File: src/rtl/fc_pkg.sv
// Shared types for the fc layer-chain sequencer: controller states and job mode.
package fc_pkg;

    typedef enum logic [1:0] {
        IDLE = 2'd0,
        FWD  = 2'd1,
        BWD  = 2'd2,
        DONE = 2'd3
    } fc_state_t;

    typedef enum logic {
        INFER = 1'b0,
        TRAIN = 1'b1
    } fc_mode_t;

endpackage

File: src/rtl/layer_step_counter.sv
// Nested settle/layer counter walking the layer chain up or down, SETTLE cycles per layer.
module layer_step_counter #(
    parameter int LAYERS = 4,
    parameter int SETTLE = 2,
    parameter int LW     = $clog2(LAYERS) + 1
) (
    input  logic          clk_i,
    input  logic          rst_ni,
    input  logic          load_i,
    input  logic          down_i,
    input  logic          en_i,
    output logic [LW-1:0] layer_o,
    output logic          last_step_o
);

    localparam int            SW         = $clog2(SETTLE) + 1;
    localparam logic [SW-1:0] SETTLE_END = SW'(SETTLE - 1);
    localparam logic [LW-1:0] LAYER_TOP  = LW'(LAYERS - 1);

    logic [SW-1:0] settle_q, settle_d;
    logic [LW-1:0] layer_q, layer_d;
    logic          down_q, down_d;
    logic          settle_end, layer_end;

    assign settle_end  = (settle_q == SETTLE_END);
    assign layer_end   = down_q ? (layer_q == '0) : (layer_q == LAYER_TOP);
    assign last_step_o = settle_end && layer_end;
    assign layer_o     = layer_q;

    // NOTE: every next-state signal takes its hold value first so no path leaves it unassigned (no latch).
    always_comb begin
        settle_d = settle_q;
        layer_d  = layer_q;
        down_d   = down_q;
        if (load_i) begin
            settle_d = '0;
            down_d   = down_i;
            layer_d  = down_i ? LAYER_TOP : '0;
        end else if (en_i) begin
            if (settle_end) begin
                settle_d = '0;
                if (!layer_end) layer_d = down_q ? layer_q - LW'(1) : layer_q + LW'(1);
            end else begin
                settle_d = settle_q + SW'(1);
            end
        end
    end

    // NOTE: state registers use non-blocking assignments so all flops update from pre-edge values.
    always_ff @(posedge clk_i or negedge rst_ni) begin
        if (!rst_ni) begin
            settle_q <= '0;
            layer_q  <= '0;
            down_q   <= 1'b0;
        end else begin
            settle_q <= settle_d;
            layer_q  <= layer_d;
            down_q   <= down_d;
        end
    end

endmodule

File: src/rtl/fc_chain_ctrl.sv
// Sequencer driving forward then optional reverse backward strobes through a chain of fc layers.
module fc_chain_ctrl
    import fc_pkg::*;
#(
    parameter int LAYERS = 4,
    parameter int W      = 9,
    parameter int SETTLE = 2
) (
    input  logic                       clk_in,
    input  logic                       rst_in,
    input  logic                       start_in,
    input  logic                       mode_in,
    input  logic                       abort_in,
    input  logic [W-1:0]               x_in,
    input  logic [W-1:0]               y_in,
    output logic                       ready_out,
    output logic [W-1:0]               fin_out,
    output logic [LAYERS-1:0]          fd_prop_out,
    output logic [LAYERS-1:0]          bk_prop_out,
    output logic                       oscillator_out,
    output logic [$clog2(LAYERS):0]    layer_idx_out,
    output logic [W-1:0]               y_out,
    output logic                       done_out
);

    localparam int                LW  = $clog2(LAYERS) + 1;
    localparam logic [LAYERS-1:0] ONE = LAYERS'(1);

    fc_state_t     state_q, state_d;
    fc_mode_t      mode_q, mode_d;
    logic [W-1:0]  fin_q, fin_d;
    logic [W-1:0]  y_q, y_d;
    logic          osc_q, osc_d;
    logic          cnt_load, cnt_down, cnt_en, last_step, busy_prop;
    logic [LW-1:0] layer;

    layer_step_counter #(
        .LAYERS (LAYERS),
        .SETTLE (SETTLE),
        .LW     (LW)
    ) u_step (
        .clk_i       (clk_in),
        .rst_ni      (rst_in),
        .load_i      (cnt_load),
        .down_i      (cnt_down),
        .en_i        (cnt_en),
        .layer_o     (layer),
        .last_step_o (last_step)
    );

    assign busy_prop = (state_q == FWD) || (state_q == BWD);
    assign cnt_en    = busy_prop;

    always_comb begin
        state_d  = state_q;
        mode_d   = mode_q;
        fin_d    = fin_q;
        y_d      = y_q;
        cnt_load = 1'b0;
        cnt_down = 1'b0;
        unique case (state_q)
            IDLE: begin
                if (start_in && !abort_in) begin
                    state_d  = FWD;
                    mode_d   = fc_mode_t'(mode_in);
                    fin_d    = x_in;
                    cnt_load = 1'b1;
                end
            end
            FWD: begin
                if (abort_in) begin
                    state_d = IDLE;
                end else if (last_step) begin
                    y_d = y_in;
                    if (mode_q == TRAIN) begin
                        state_d  = BWD;
                        cnt_load = 1'b1;
                        cnt_down = 1'b1;
                    end else begin
                        state_d = DONE;
                    end
                end
            end
            BWD: begin
                if (abort_in)       state_d = IDLE;
                else if (last_step) state_d = DONE;
            end
            DONE: state_d = IDLE;
        endcase
        // Clearing on the way into IDLE makes every job's first busy cycle read 1.
        osc_d = (state_d == IDLE) ? 1'b0 : ~osc_q;
    end

    always_ff @(posedge clk_in or negedge rst_in) begin
        if (!rst_in) begin
            state_q <= IDLE;
            mode_q  <= INFER;
            fin_q   <= '0;
            y_q     <= '0;
            osc_q   <= 1'b0;
        end else begin
            state_q <= state_d;
            mode_q  <= mode_d;
            fin_q   <= fin_d;
            y_q     <= y_d;
            osc_q   <= osc_d;
        end
    end

    assign ready_out      = (state_q == IDLE);
    assign done_out       = (state_q == DONE);
    assign fin_out        = fin_q;
    assign y_out          = y_q;
    assign oscillator_out = osc_q;
    assign fd_prop_out    = (state_q == FWD) ? (ONE << layer) : '0;
    assign bk_prop_out    = (state_q == BWD) ? (ONE << layer) : '0;
    assign layer_idx_out  = busy_prop ? layer : '0;

endmodule

File: config.mk
export PLATFORM = ihp-sg13g2
export DESIGN_NAME = fc_chain_ctrl
export DESIGN_NICKNAME = d
export VERILOG_FILES = /design/src/rtl/fc_pkg.sv /design/src/rtl/layer_step_counter.sv /design/src/rtl/fc_chain_ctrl.sv
export SDC_FILE = /design/constraint.sdc
export NUM_CORES = 1
export LEC_CHECK = 0
export ABC_CLOCK_PERIOD_IN_PS = 3300
export BUFFER_PORTS_ARGS = -buffer_cell sg13g2_buf_1
export CORE_MARGIN = 25
export CORE_UTILIZATION = 53
export DETAILED_ROUTE_END_ITERATION = 8
export PLACE_DENSITY = 0.86
export SKIP_LAST_GASP = 1
export SLEW_MARGIN = 20
export SYNTH_ARGS = -nofsm -noshare
export SYNTH_HDL_FRONTEND = slang
export SYNTH_HIERARCHICAL = 1
export SYNTH_SLANG_ARGS = --single-unit
File: constraint.sdc
create_clock -name clk_in -period 3.3 [get_ports clk_in]
set_input_delay 0.99 -clock clk_in [delete_from_list [all_inputs] [get_ports clk_in]]
set_output_delay 0.99 -clock clk_in [all_outputs]
set_load 0.1 [all_outputs]
Word-level counts from Yosys, hierarchy flattened
Index checks and enable logic that the tools add are counted.
{ "totals": {"register_bits": 28, "wordCells": 59} }
{ "classes": {"bitwise": 2, "n_shift": 1, "muxes": 27, "reduce_logical": 12, "addsub": 3, "n_eq_ne": 6} }
{ "op_table": {"columns": ["cell", "n"], "rows": [
  ["2-to-1 mux 2 bit", 9],
  ["2-to-1 mux 3 bit", 6],
  ["2-to-1 mux 1 bit", 8],
  ["2-to-1 mux 4 bit", 2],
  ["one-hot mux 2 bit (4 select lines)", 1],
  ["AND reduction 3 bit", 2],
  ["equality test 2 x 1 -> 1 bit, second input constant", 2],
  ["equality test 2 bit, second input constant", 2],
  ["logical NOT 2 bit", 2],
  ["nonzero test 2 bit", 2],
  ["<< shifter 1 x 3 -> 4 bit, first input constant", 1],
  ["adder 3 x 1 -> 3 bit, second input constant", 1],
  ["equality test 3 x 2 -> 1 bit, second input constant", 1],
  ["logical NOT 3 bit", 1],
  ["subtractor 3 x 1 -> 3 bit, second input constant", 1],
  ["adder 2 x 1 -> 2 bit, second input constant", 1],
  ["logical AND 1 bit", 2],
  ["inequality test 2 bit, second input constant", 1],
  ["inverter 1 bit", 2],
  ["one-hot mux 1 bit (2 select lines)", 1],
  ["AND reduction 2 bit", 1],
  ["logical NOT 1 bit", 1],
  ["logical OR 1 bit", 1]
]} }

Logic depth before layout (Yosys ltp)
Gate-level depths: netlist of run 1.
{ "depth": {"word_depth": 8, "depth_mapped": 10, "mapped_depth_nobuf": 9} }

Modules after synthesis
The synthesis of run 1 kept the hierarchy.
{ "by_module_without_submodules": {"columns": ["mod", "area_each_um2", "cells_each", "seq_area_each_um2", "instances"], "rows": [
  ["fc_chain_ctrl", 1792.6, 78, 1077.8, 1],
  ["layer_step_counter", 573.4, 32, 293.9, 1]
]} }

Least setup slack after synthesis of run 1
No wires, ideal clock.
{ "synth_timing": {"path_type": "reg2out", "start": "register state_q[0]", "end": "output port bk_prop_out[0]", "arrival_ns": 1.649, "path_stages_with_launch": 3, "setup_slack_ns": 0.661, "n_path_buf": 0, "required_ns": 2.310, "cell_sequence": "dfrbpq_1 nand2b_1 nor4_1"} }
{ "synth_between": {"elab_chain_cells": 2} }
{ "synth_rtl": {"columns": ["element", "line", "source"], "rows": [
  ["start, declared", "fc_chain_ctrl.sv:29", "fc_state_t state_q, state_d;"],
  ["start signal, assigned", "fc_chain_ctrl.sv:102", "state_q <= state_d;"],
  ["equality test 2 bit", "fc_chain_ctrl.sv:116", "assign bk_prop_out = (state_q == BWD) ? (ONE << layer) : '0;"],
  ["2-to-1 mux 4 bit", "fc_chain_ctrl.sv:116", null],
  ["end, declared", "fc_chain_ctrl.sv:19", "output logic [LAYERS-1:0] bk_prop_out,"]
]} }
Every way passes these cells.

Final worst setup path of run 1
{ "layout_timing": {"start": "register state_q[0]", "end": "output port layer_idx_out[2]"} }
{ "layout_between": {"elab_chain_cells": 3, "word_cells_on_any_way": 4} }
{ "layout_rtl": {"columns": ["element", "line", "source"], "rows": [
  ["equality test 2 x 1 -> 1 bit or equality test 2 bit (tied branches)", "fc_chain_ctrl.sv:51", "assign busy_prop = (state_q == FWD) || (state_q == BWD);"],
  ["logical OR 1 bit *", "fc_chain_ctrl.sv:51", null],
  ["net busy_prop", "fc_chain_ctrl.sv:34", "logic cnt_load, cnt_down, cnt_en, last_step, busy_prop;"],
  ["2-to-1 mux 3 bit *", "fc_chain_ctrl.sv:117", "assign layer_idx_out = busy_prop ? layer : '0;"],
  ["end, declared", "fc_chain_ctrl.sv:21", "output logic [$clog2(LAYERS):0] layer_idx_out,"]
]} }
The timed path passes the listed nets; every way through them passes the cells marked *.

==> reports/metrics.csv, run 1 <==
metric,value,unit
fraction of final layout cells sized beyond drive strength 1,5.68,%
critical path required time,2.31,ns
library cell used as clock root buffer,sg13g2_buf_2,
TNS Setup,0,ns
post_cts resized,0,
horizontal extent of the die,117,um
cell type with the largest total area after synthesis,sg13g2_dfrbpq_1,
Antenna Cells,0,
number of filler instances in the final layout,207,
worst hold slack,0.274,ns
number of iterations in the first detailed-routing pass,4,
number of max-fanout violations in the final report,0,
detailed router's first-iteration violation count,80,
run status,finished clean,
"Period Utilization, post-route",69.3,%
Final Net Count,201,
"Slew Viols, Final",0,
hold path startpoint,oscillator_out$_DFF_PN0_,
clock network latency to the later pin of the worst-skew pair,0.21,ns
maximum resistive drop on vdd,2.16,mV
number of clock sinks,28,
Post-CTS Setup Repair Bufs,0,
crit end category,output port,
global-route wire length before repair,7620,um
combinational group share of total power,42.2,%
antenna violations before repair,0,
power density of the placed cells,445,nW/um^2
internal cell power,0.000736,W
row count,17,
remaining antenna violation count after routing,0,
min Tclk post-route,2.29,ns
number of global-route vias before repair,1068,
initial core utilization,55.6,%
clock tree from TritonCTS,built,
Clk pwr share,7.6,%
final hold violation count,0,
count of cells along the worst hold path,1,
Longest Clk Path Bufs,2,
slew at the pin closest to its max-slew limit,0.438,ns
Avg WL per Cell,28.1,um
worst hold endpoint,oscillator_out$_DFF_PN0_,
Sequential Power Share,50.2,%
Worst Skew,0.00438,ns
unrepaired setup endpoints after global routing,false,
Critical Setup Path Class,flop to output port,
level count of the clock H-tree,2,
sequential element share of the synthesized area,58.0,%
flop and latch count out of synthesis,28,
post-cts hold buffer count,0,
startpoint of the most critical register-to-register path,u_step/layer_o[0]$_DFFE_PN0P_,
Most used DFF post-synth,sg13g2_dfrbpq_1,
synth top area cells,"sg13g2_dfrbpq_1 (58%), sg13g2_mux2_1 (15%), sg13g2_nor2_1 (2.8%)",
Arrival @ worst endpoint,1.30,ns
Post-Synthesis Net Count,133,
Post-synth top cells,"sg13g2_dfrbpq_1 (28), sg13g2_mux2_1 (20), sg13g2_nor2_1 (9), sg13g2_and2_1 (5), sg13g2_o21ai_1 (5)",
number of design rule violations left after detail routing,0,
distinct cell type count after synthesis,26,
R2R depth,8,
Leakage,103,nW
tap cells,0,
pin count of the biggest net entering global routing,9,
max capacitance violation total,0,
number of warning messages in the yosys log,4,
Tightest Hold Check Type,flop to flop,
top-level port count,55,
"Setup violations, final",0,
Core Area,4260,sq um
Overall Global Routing Usage,5.13,%
terminus of the critical flop-to-flop path,u_step/layer_o[1]$_DFFE_PN0P_,
area enclosed by the die boundary,13600,sq um
top-count cell post-synth,sg13g2_dfrbpq_1,
layout overhead on the synthesized area,19.6,%
sum of net half-perimeters after detailed placement,4240,um
Gate Count Post-Synth,110,
register area,1370,sq um
floorplan die height,117,um
average size of a mapped cell,21.5,sq um
Port Buffers,54,
placer's final routability congestion estimate,0.587,
total detailed-routing wirelength,4950,um
clock edge transition at the registers on the reported setup and hold paths,0.07,ns
residual overflow from global routing,0,
TritonCTS buffer count,5,
largest driver fanout on the critical path,8,
minimum setup slack among reg-to-reg paths,1.66,ns
highest achievable clock rate,0.437,GHz
Sw Ratio,41.6,%
post-synthesis instance area,2370,sq um
vias per cell,5.82,
share of the synthesized area in the top cell type,58.0,%
switching power summed over all nets,0.000525,W
area of the multi-input gates,934,sq um
Worst slew margin,82.5,%
via count of the routed design,1024,
startpoint type of the worst setup path,flop,
## worst max-delay path by stage
stage | depth (start not counted) | slack (ns) | endpoint | startpoint
finish | 4 | 1.01 | layer_idx_out[2] | state_q[0]$_DFF_PN0_
detailed placement | 4 | 1.25 | layer_idx_out[2] | state_q[0]$_DFF_PN0_
CTS | 4 | 1.01 | layer_idx_out[2] | state_q[0]$_DFF_PN0_
global placement | 4 | 1.29 | layer_idx_out[0] | state_q[0]$_DFF_PN0_
floorplan | 2 | 0.66 | bk_prop_out[0] | state_q[0]$_DFF_PN0_
global route | 4 | 0.90 | layer_idx_out[2] | state_q[0]$_DFF_PN0_
## metrics by stage
stage | cell area [sq um] | power [W] | cells | util, % | setup WS [ns]
after floorplan | 2370 | 0.00108 | 110 | - | 0.661
after global placement | 2790 | 0.00117 | 171 | 65.4 | 1.29
after detailed placement | 2790 | 0.00118 | 171 | 65.4 | 1.25
after CTS | 2830 | 0.00127 | 176 | 66.5 | 1.01
after global routing | 2830 | 0.00131 | 176 | 66.5 | 0.896
final | 2830 | 0.00126 | 176 | 66.5 | 1.01
## power by group through the flow
stage	Combinational, W	Sequential, W	Clock (W)
3_5_place_dp	0.000536	0.000643	0
4_1_cts	0.000539	0.000634	0.0000962
6_report	0.000533	0.000632	0.0000958
5_1_grt	0.000561	0.000641	0.000106
3_3_place_gp	0.000529	0.000638	0
2_1_floorplan	0.000163	0.000916	0
## layer usage
metal   wire (um)  track usage [%]
Metal2       2930             13.8
Metal3       1960             7.43
Metal4         63                0
Metal5          0                0
## critical path, cell delays in order (launching register included)
cell and delay (ns):
sg13g2_dfrbpq_1 0.26, sg13g2_nand2b_1 0.20, sg13g2_nand2_1 0.17, sg13g2_and2_1 0.12
sg13g2_buf_1 0.34
## area by class of cell
cell class,count,share of cell area [%]
clock buffer,5,1.60
inverter,4,0.769
multi-input combinational,76,33.0
sequential,28,48.5
timing repair buffer,63,16.2
## registers in the layout, indices dropped and copies added (netlist names)
register / flops
u_step/down_q: 1
fin_out: 9
state_q: 2
u_step/layer_o: 3
y_out: 9
oscillator_out: 1
u_step/settle_q: 2
mode_q: 1
## placed cells by master, fill, tap and decap left out, drive strengths merged, types with 2 or more instances in the layout
master	instances
a21oi	2
and2	5
and4	2
buf	68
dfrbpq	28
inv	4
mux2	21
nand2	3
nand2b	5
nand3b	3
nor2	10
nor2b	4
nor3	5
nor4	3
o21ai	5
xnor2	3
## logic make-up (layout without fill, tap and decap cells)
kind of cell / Yosys count / in the layout / share of synthesized area [%]
AOI/OAI and AO/OA: 8 / 8 / 3.30
xor gates and xnor gates: 4 / 4 / 2.45
buffers and inverters: 6 / 72 / 2.53
DFF: 28 / 28 / 58.0
muxes: 21 / 21 / 16.2
and+or+nand+nor: 43 / 43 / 17.6
Power figures use the tool's default switching activity.
==> run 2, diff against run 1 <==
--- a/config.mk
+++ b/config.mk
@@ -5,12 +5,12 @@
 export SDC_FILE = /design/constraint.sdc
 export NUM_CORES = 1
 export LEC_CHECK = 0
-export ABC_CLOCK_PERIOD_IN_PS = 3300
+export ABC_CLOCK_PERIOD_IN_PS = 2040
 export BUFFER_PORTS_ARGS = -buffer_cell sg13g2_buf_1
 export CORE_MARGIN = 25
-export CORE_UTILIZATION = 53
+export CORE_UTILIZATION = 44
 export DETAILED_ROUTE_END_ITERATION = 8
-export PLACE_DENSITY = 0.86
+export PLACE_DENSITY = 0.76
 export SKIP_LAST_GASP = 1
 export SLEW_MARGIN = 20
 export SYNTH_ARGS = -nofsm -noshare
==> constraint.sdc (replaced) <==
create_clock -name clk_in -period 2.04 [get_ports clk_in]
set_input_delay 0.612 -clock clk_in [delete_from_list [all_inputs] [get_ports clk_in]]
set_output_delay 0.612 -clock clk_in [all_outputs]
set_load 0.1 [all_outputs]
==> reports/metrics.csv, run 2 (same netlist as run 1, synthesis figures left out) <==
metric,value,unit,change
initial core utilization,45.5,%,-10 points
tap cells,0,,unchanged
Longest Clk Path Bufs,2,,unchanged
Antenna Cells,0,,unchanged
worst hold endpoint,oscillator_out$_DFF_PN0_,,
post-cts hold buffer count,0,,unchanged
fraction of final layout cells sized beyond drive strength 1,8.47,%,+2.8 points
number of max-fanout violations in the final report,0,,unchanged
Leakage,160,nW,+56%
hold path startpoint,oscillator_out$_DFF_PN0_,,
clock tree from TritonCTS,built,,
Core Area,5210,sq um,+22%
Metal2 wire length,2770,um,-5.5%
TritonCTS buffer count,5,,unchanged
antenna violations before repair,0,,unchanged
Worst slew margin,82.3,%,-0.23 points
"commonest non-fill, non-tap cell in the layout",sg13g2_buf_1,,
Critical Path Most Common Cell,sg13g2_buf_1,,
layout overhead on the synthesized area,22.2,%,
cell type group with the largest total delay on the critical path,buffers and inverters,,
TNS Setup,0,ns,unchanged
top-level port count,55,,unchanged
sum of Metal4 wire segment lengths after detailed routing,128,um,+100%
min Tclk post-route,1.83,ns,
number of iterations in the first detailed-routing pass,4,,unchanged
final hold violation count,0,,unchanged
startpoint type of the worst setup path,flop,,
unrepaired setup endpoints after global routing,false,,
"Period Utilization, post-route",89.8,%,
power density of the placed cells,724,nW/um^2,+63%
number of global-route vias before repair,1089,,+2.0%
post_cts resized,0,,unchanged
R2R depth,8,,unchanged
Avg WL per Cell,28.6,um,+1.4%
Max stage delay on crit path,0.38,ns,+0.04 ns
run status,finished clean,,
Overall Global Routing Usage,4.71,%,-0.42 points
via count of the routed design,1056,,+3.1%
remaining antenna violation count after routing,0,,unchanged
Final Net Count,202,,+0.50%
number of design rule violations left after detail routing,0,,unchanged
worst path bufs/invs,2,,+1
sum of net half-perimeters after detailed placement,4270,um,+0.72%
Arrival @ worst endpoint,1.22,ns,-0.08 ns
highest achievable clock rate,0.546,GHz,
total detailed-routing wirelength,5050,um,+2.0%
vias per cell,5.97,,+2.5%
Tightest Hold Check Type,flop to flop,,
Port Buffers,54,,unchanged
placer's final routability congestion estimate,0.541,,-7.7%
"Slew Viols, Final",0,,unchanged
area enclosed by the die boundary,15200,sq um,+11%
terminus of the critical flop-to-flop path,u_step/layer_o[1]$_DFFE_PN0P_,,
count of placed standard cells including taps,172,,+0.58%
most frequent cells in the layout,"sg13g2_buf_1 (61), sg13g2_dfrbpq_1 (28), sg13g2_mux2_1 (20)",,
global-route wire length before repair,7800,um,+2.4%
clock edge transition at the registers on the reported setup and hold paths,0.05,ns,-0.02 ns
routed length on Metal3,2160,um,+10%
horizontal extent of the die,123,um,+5.6%
slew at the pin closest to its max-slew limit,0.444,ns,+0.00584 ns
residual overflow from global routing,0,,unchanged
pin count of the biggest net entering global routing,9,,unchanged
count of non-filler cells in the finished layout,177,,+0.57%
max capacitance violation total,0,,unchanged
largest driver fanout on the critical path,6,,-2
count of cells along the worst hold path,1,,unchanged
crit end category,output port,,
library cell used as clock root buffer,sg13g2_buf_4,,
minimum setup slack among reg-to-reg paths,0.43,ns,-1.23 ns
crit path cell chain,buf_1 > nand2b_1 > nor3_1 > buf_1,,
Critical Setup Path Class,flop to output port,,
floorplan die height,123,um,+5.6%
row count,19,,+2
"Setup violations, final",0,,unchanged
number of clock sinks,28,,unchanged
CP max stage cell,sg13g2_buf_1,,
startpoint of the most critical register-to-register path,u_step/layer_o[1]$_DFFE_PN0P_,,
Post-CTS Setup Repair Bufs,0,,unchanged
maximum resistive drop on vdd,3.98,mV,+85%
clock network latency to the later pin of the worst-skew pair,0.19,ns,-0.02 ns
Worst Skew,0.00441,ns,+0.0000341 ns
critical path required time,1.43,ns,-0.88 ns
detailed router's first-iteration violation count,121,,+51%
level count of the clock H-tree,2,,unchanged
-- run 2: cell types whose count changed in the layout (fill, tap and decap cells not counted) --
| cell | before | now |
|---|---|---|
| sg13g2_buf_4 | 0 | 5 |
| sg13g2_buf_1 | 63 | 61 |
| sg13g2_buf_2 | 5 | 3 |
| sg13g2_nor4_1 | 3 | 1 |
| sg13g2_nor4_2 | 0 | 2 |
-- run 2: cell type report --
class	instances	area, sq um
clock buffer	5	72.6
sequential	28	1370
timing repair buffer	64	470
multi-input combinational	76	956
inverter	4	21.8
fill	278	2310
-- run 2: per-stage QoR --
step	total power, W	utilization (%)	hold slack, ns	cell area, sq um	setup slack [ns]
after floorplan	0.00175	-	0.262	2390	0.0614
after global placement	0.00190	54.2	0.255	2820	0.466
after detailed placement	0.00191	54.2	0.261	2820	0.436
after CTS	0.00211	55.6	0.275	2890	0.206
after global routing	0.00218	55.6	0.289	2890	0.115
final	0.00209	55.6	0.269	2890	0.208
-- run 2: how the worst max path moves through the flow --
stage	start	to	slack [ns]	cells after the start
2_1_floorplan	state_q[0]$_DFF_PN0_	bk_prop_out[2]	0.06	2
4_1_cts	u_step/layer_o[1]$_DFFE_PN0P_	bk_prop_out[2]	0.21	4
6_report	u_step/layer_o[1]$_DFFE_PN0P_	bk_prop_out[2]	0.21	4
3_3_place_gp	state_q[0]$_DFF_PN0_	layer_idx_out[0]	0.47	4
3_5_place_dp	u_step/layer_o[0]$_DFFE_PN0P_	fd_prop_out[3]	0.44	4
5_1_grt	u_step/layer_o[0]$_DFFE_PN0P_	fd_prop_out[3]	0.11	4
-- run 2: where the power goes --
part           switching, W  internal [W]
clock network      0.000106     0.0000906
registers         0.0000704      0.000960
logic              0.000677      0.000190
total              0.000854       0.00124
-- run 2: routing by layer --
metal | part of all wire (%) | up-vias | global-route usage [%]
Metal1 | - | 543 | -
Metal2 | 55 | 489 | 12.4
Metal3 | 43 | 24 | 7.09
Metal4 | 2.5 | 0 | 0
Metal5 | 0 | - | 0
==> run 3, diff against run 2 <==
==> constraint.sdc (replaced) <==
create_clock -name clk_in -period 2.04 [get_ports clk_in]
set_input_delay 0.612 -clock clk_in [delete_from_list [all_inputs] [get_ports clk_in]]
set_output_delay 0.612 -clock clk_in [all_outputs]
set_load 0.02 [all_outputs]
==> reports/metrics.csv, run 3 (same netlist as run 1, synthesis figures left out) <==
metric,value,unit,change
run status,finished clean,,
via count of the routed design,1036,,-1.9%
unrepaired setup endpoints after global routing,false,,
initial core utilization,45.5,%,unchanged
"Setup violations, final",0,,unchanged
number of global-route vias before repair,1097,,+0.73%
top-level port count,55,,unchanged
Tightest Hold Check Type,flop to flop,,
Finished Cell Area,2860,sq um,-1.1%
detailed router's first-iteration violation count,29,,-76%
power density of the placed cells,576,nW/um^2,-20%
crit end category,output port,,
total cell area at the placement stage,2790,sq um,-1.2%
level count of the clock H-tree,2,,unchanged
largest driver fanout on the critical path,8,,+2
number of clock sinks,28,,unchanged
Longest Clk Path Bufs,2,,unchanged
min Tclk post-route,1.73,ns,-0.106 ns
area enclosed by the die boundary,15200,sq um,unchanged
Sw Ratio,24.8,%,-16 points
Final Net Count,201,,-0.50%
horizontal extent of the die,123,um,unchanged
number of iterations in the first detailed-routing pass,4,,unchanged
antenna violations before repair,0,,unchanged
Antenna Cells,0,,unchanged
number of design rule violations left after detail routing,0,,unchanged
Arrival @ worst endpoint,1.11,ns,-0.11 ns
startpoint type of the worst setup path,flop,,
library cell used as clock root buffer,sg13g2_buf_4,,
Worst slew margin,88.3,%,+6.0 points
sum of net half-perimeters after detailed placement,4210,um,-1.4%
Leakage,160,nW,+0.17%
critical path required time,1.43,ns,about the same
layout overhead on the synthesized area,20.9,%,
Avg WL per Cell,28.6,um,+0.17%
post-cts hold buffer count,0,,unchanged
TritonCTS buffer count,5,,unchanged
placer's final routability congestion estimate,0.554,,+2.3%
tap cells,0,,unchanged
Clk pwr share,12.0,%,+2.6 points
total detailed-routing wirelength,5030,um,-0.40%
highest achievable clock rate,0.579,GHz,+6.1%
residual overflow from global routing,0,,unchanged
maximum resistive drop on vdd,3.28,mV,-18%
combinational group share of total power,25.9,%,-15 points
row count,19,,unchanged
most frequent cells in the layout,"sg13g2_buf_1 (62), sg13g2_dfrbpq_1 (28), sg13g2_mux2_1 (20)",,
internal cell power,0.00124,W,-0.18%
TNS Setup,0,ns,unchanged
slew at the pin closest to its max-slew limit,0.294,ns,-0.149 ns
max capacitance violation total,0,,unchanged
fraction of final layout cells sized beyond drive strength 1,6.25,%,-2.2 points
"commonest non-fill, non-tap cell in the layout",sg13g2_buf_1,,
post_cts resized,0,,unchanged
Overall Global Routing Usage,4.56,%,-0.15 points
"Slew Viols, Final",0,,unchanged
Worst Skew,0.00431,ns,-0.000101 ns
Critical Setup Path Class,flop to output port,,
switching power summed over all nets,0.000409,W,-52%
remaining antenna violation count after routing,0,,unchanged
final hold violation count,0,,unchanged
number of max-fanout violations in the final report,0,,unchanged
global-route wire length before repair,7700,um,-1.3%
Post-CTS Setup Repair Bufs,0,,unchanged
clock network latency to the later pin of the worst-skew pair,0.20,ns,about the same
Core Area,5210,sq um,unchanged
"Period Utilization, post-route",84.6,%,-5.2 points
clock tree from TritonCTS,built,,
Sequential Power Share,62.1,%,+13 points
vias per cell,5.89,,-1.3%
pin count of the biggest net entering global routing,9,,unchanged
floorplan die height,123,um,unchanged
clock edge transition at the registers on the reported setup and hold paths,0.05,ns,about the same
Port Buffers,54,,unchanged
run 3: cell count changes in the layout (fill, tap and decap cells not counted), sizes merged:
cell	before	now
buf	69	68
run 3: worst max-delay path, cell delays in order (launching register included):
cell,delay [ns]
sg13g2_dfrbpq_1,0.25
sg13g2_nand2b_1,0.21
sg13g2_nand2_1,0.19
sg13g2_and2_1,0.13
sg13g2_buf_1,0.13
run 3: metal layers:
layer	wire length [um]	up-vias	track usage [%]	part of all wire, %
Metal5	0	-	0	0
Metal4	43	0	0	0.85
Metal3	2450	7	7.53	49
Metal2	2550	487	11.1	51
Metal1	-	542	-	-
run 3: final cells by class:
cell class	instances	area, sq um
Fill cell	283	2350
Multi-Input combinational cell	76	934
Timing Repair Buffer	63	459
Sequential cell	28	1370
Inverter	4	21.8
Clock buffer	5	72.6
run 3: final timing paths:
check | start | endpoint | slack (ns) | depth (start not counted)
max | state_q[0]$_DFF_PN0_ | layer_idx_out[1] | 0.31 | 4
min | oscillator_out$_DFF_PN0_ | oscillator_out$_DFF_PN0_ | 0.27 | 1
max reg2reg | u_step/down_q$_DFFE_PN0P_ | u_step/layer_o[1]$_DFFE_PN0P_ | 0.54 | 8
min reg2reg | oscillator_out$_DFF_PN0_ | oscillator_out$_DFF_PN0_ | 0.27 | 1
max in group asynchronous | rst_in | fin_out[2]$_DFFE_PN0P_ | 0.92 | 3
min in group asynchronous | rst_in | u_step/layer_o[2]$_DFFE_PN0P_ | 0.73 | 1
run 3: power groups by stage:
stage | combinational (W) | clock (W) | sequential [W]
detailed placement | 0.000433 | 0 | 0.00103
finish | 0.000427 | 0.000197 | 0.00102
global route | 0.000469 | 0.000223 | 0.00104
floorplan | 0.000191 | 0 | 0.00111
global placement | 0.000424 | 0 | 0.00103
CTS | 0.000437 | 0.000204 | 0.00102
run 3: per-stage QoR:
stage | std cells | util (%) | setup slack [ns] | hold slack [ns] | power [W]
5_1_grt | 176 | 54.9 | 0.219 | 0.283 | 0.00173
6_report | 176 | 54.9 | 0.314 | 0.266 | 0.00165
2_1_floorplan | 110 | - | 0.647 | 0.262 | 0.00130
4_1_cts | 176 | 54.9 | 0.312 | 0.269 | 0.00166
3_3_place_gp | 171 | 53.5 | 0.531 | 0.249 | 0.00145
3_5_place_dp | 171 | 53.5 | 0.482 | 0.254 | 0.00147
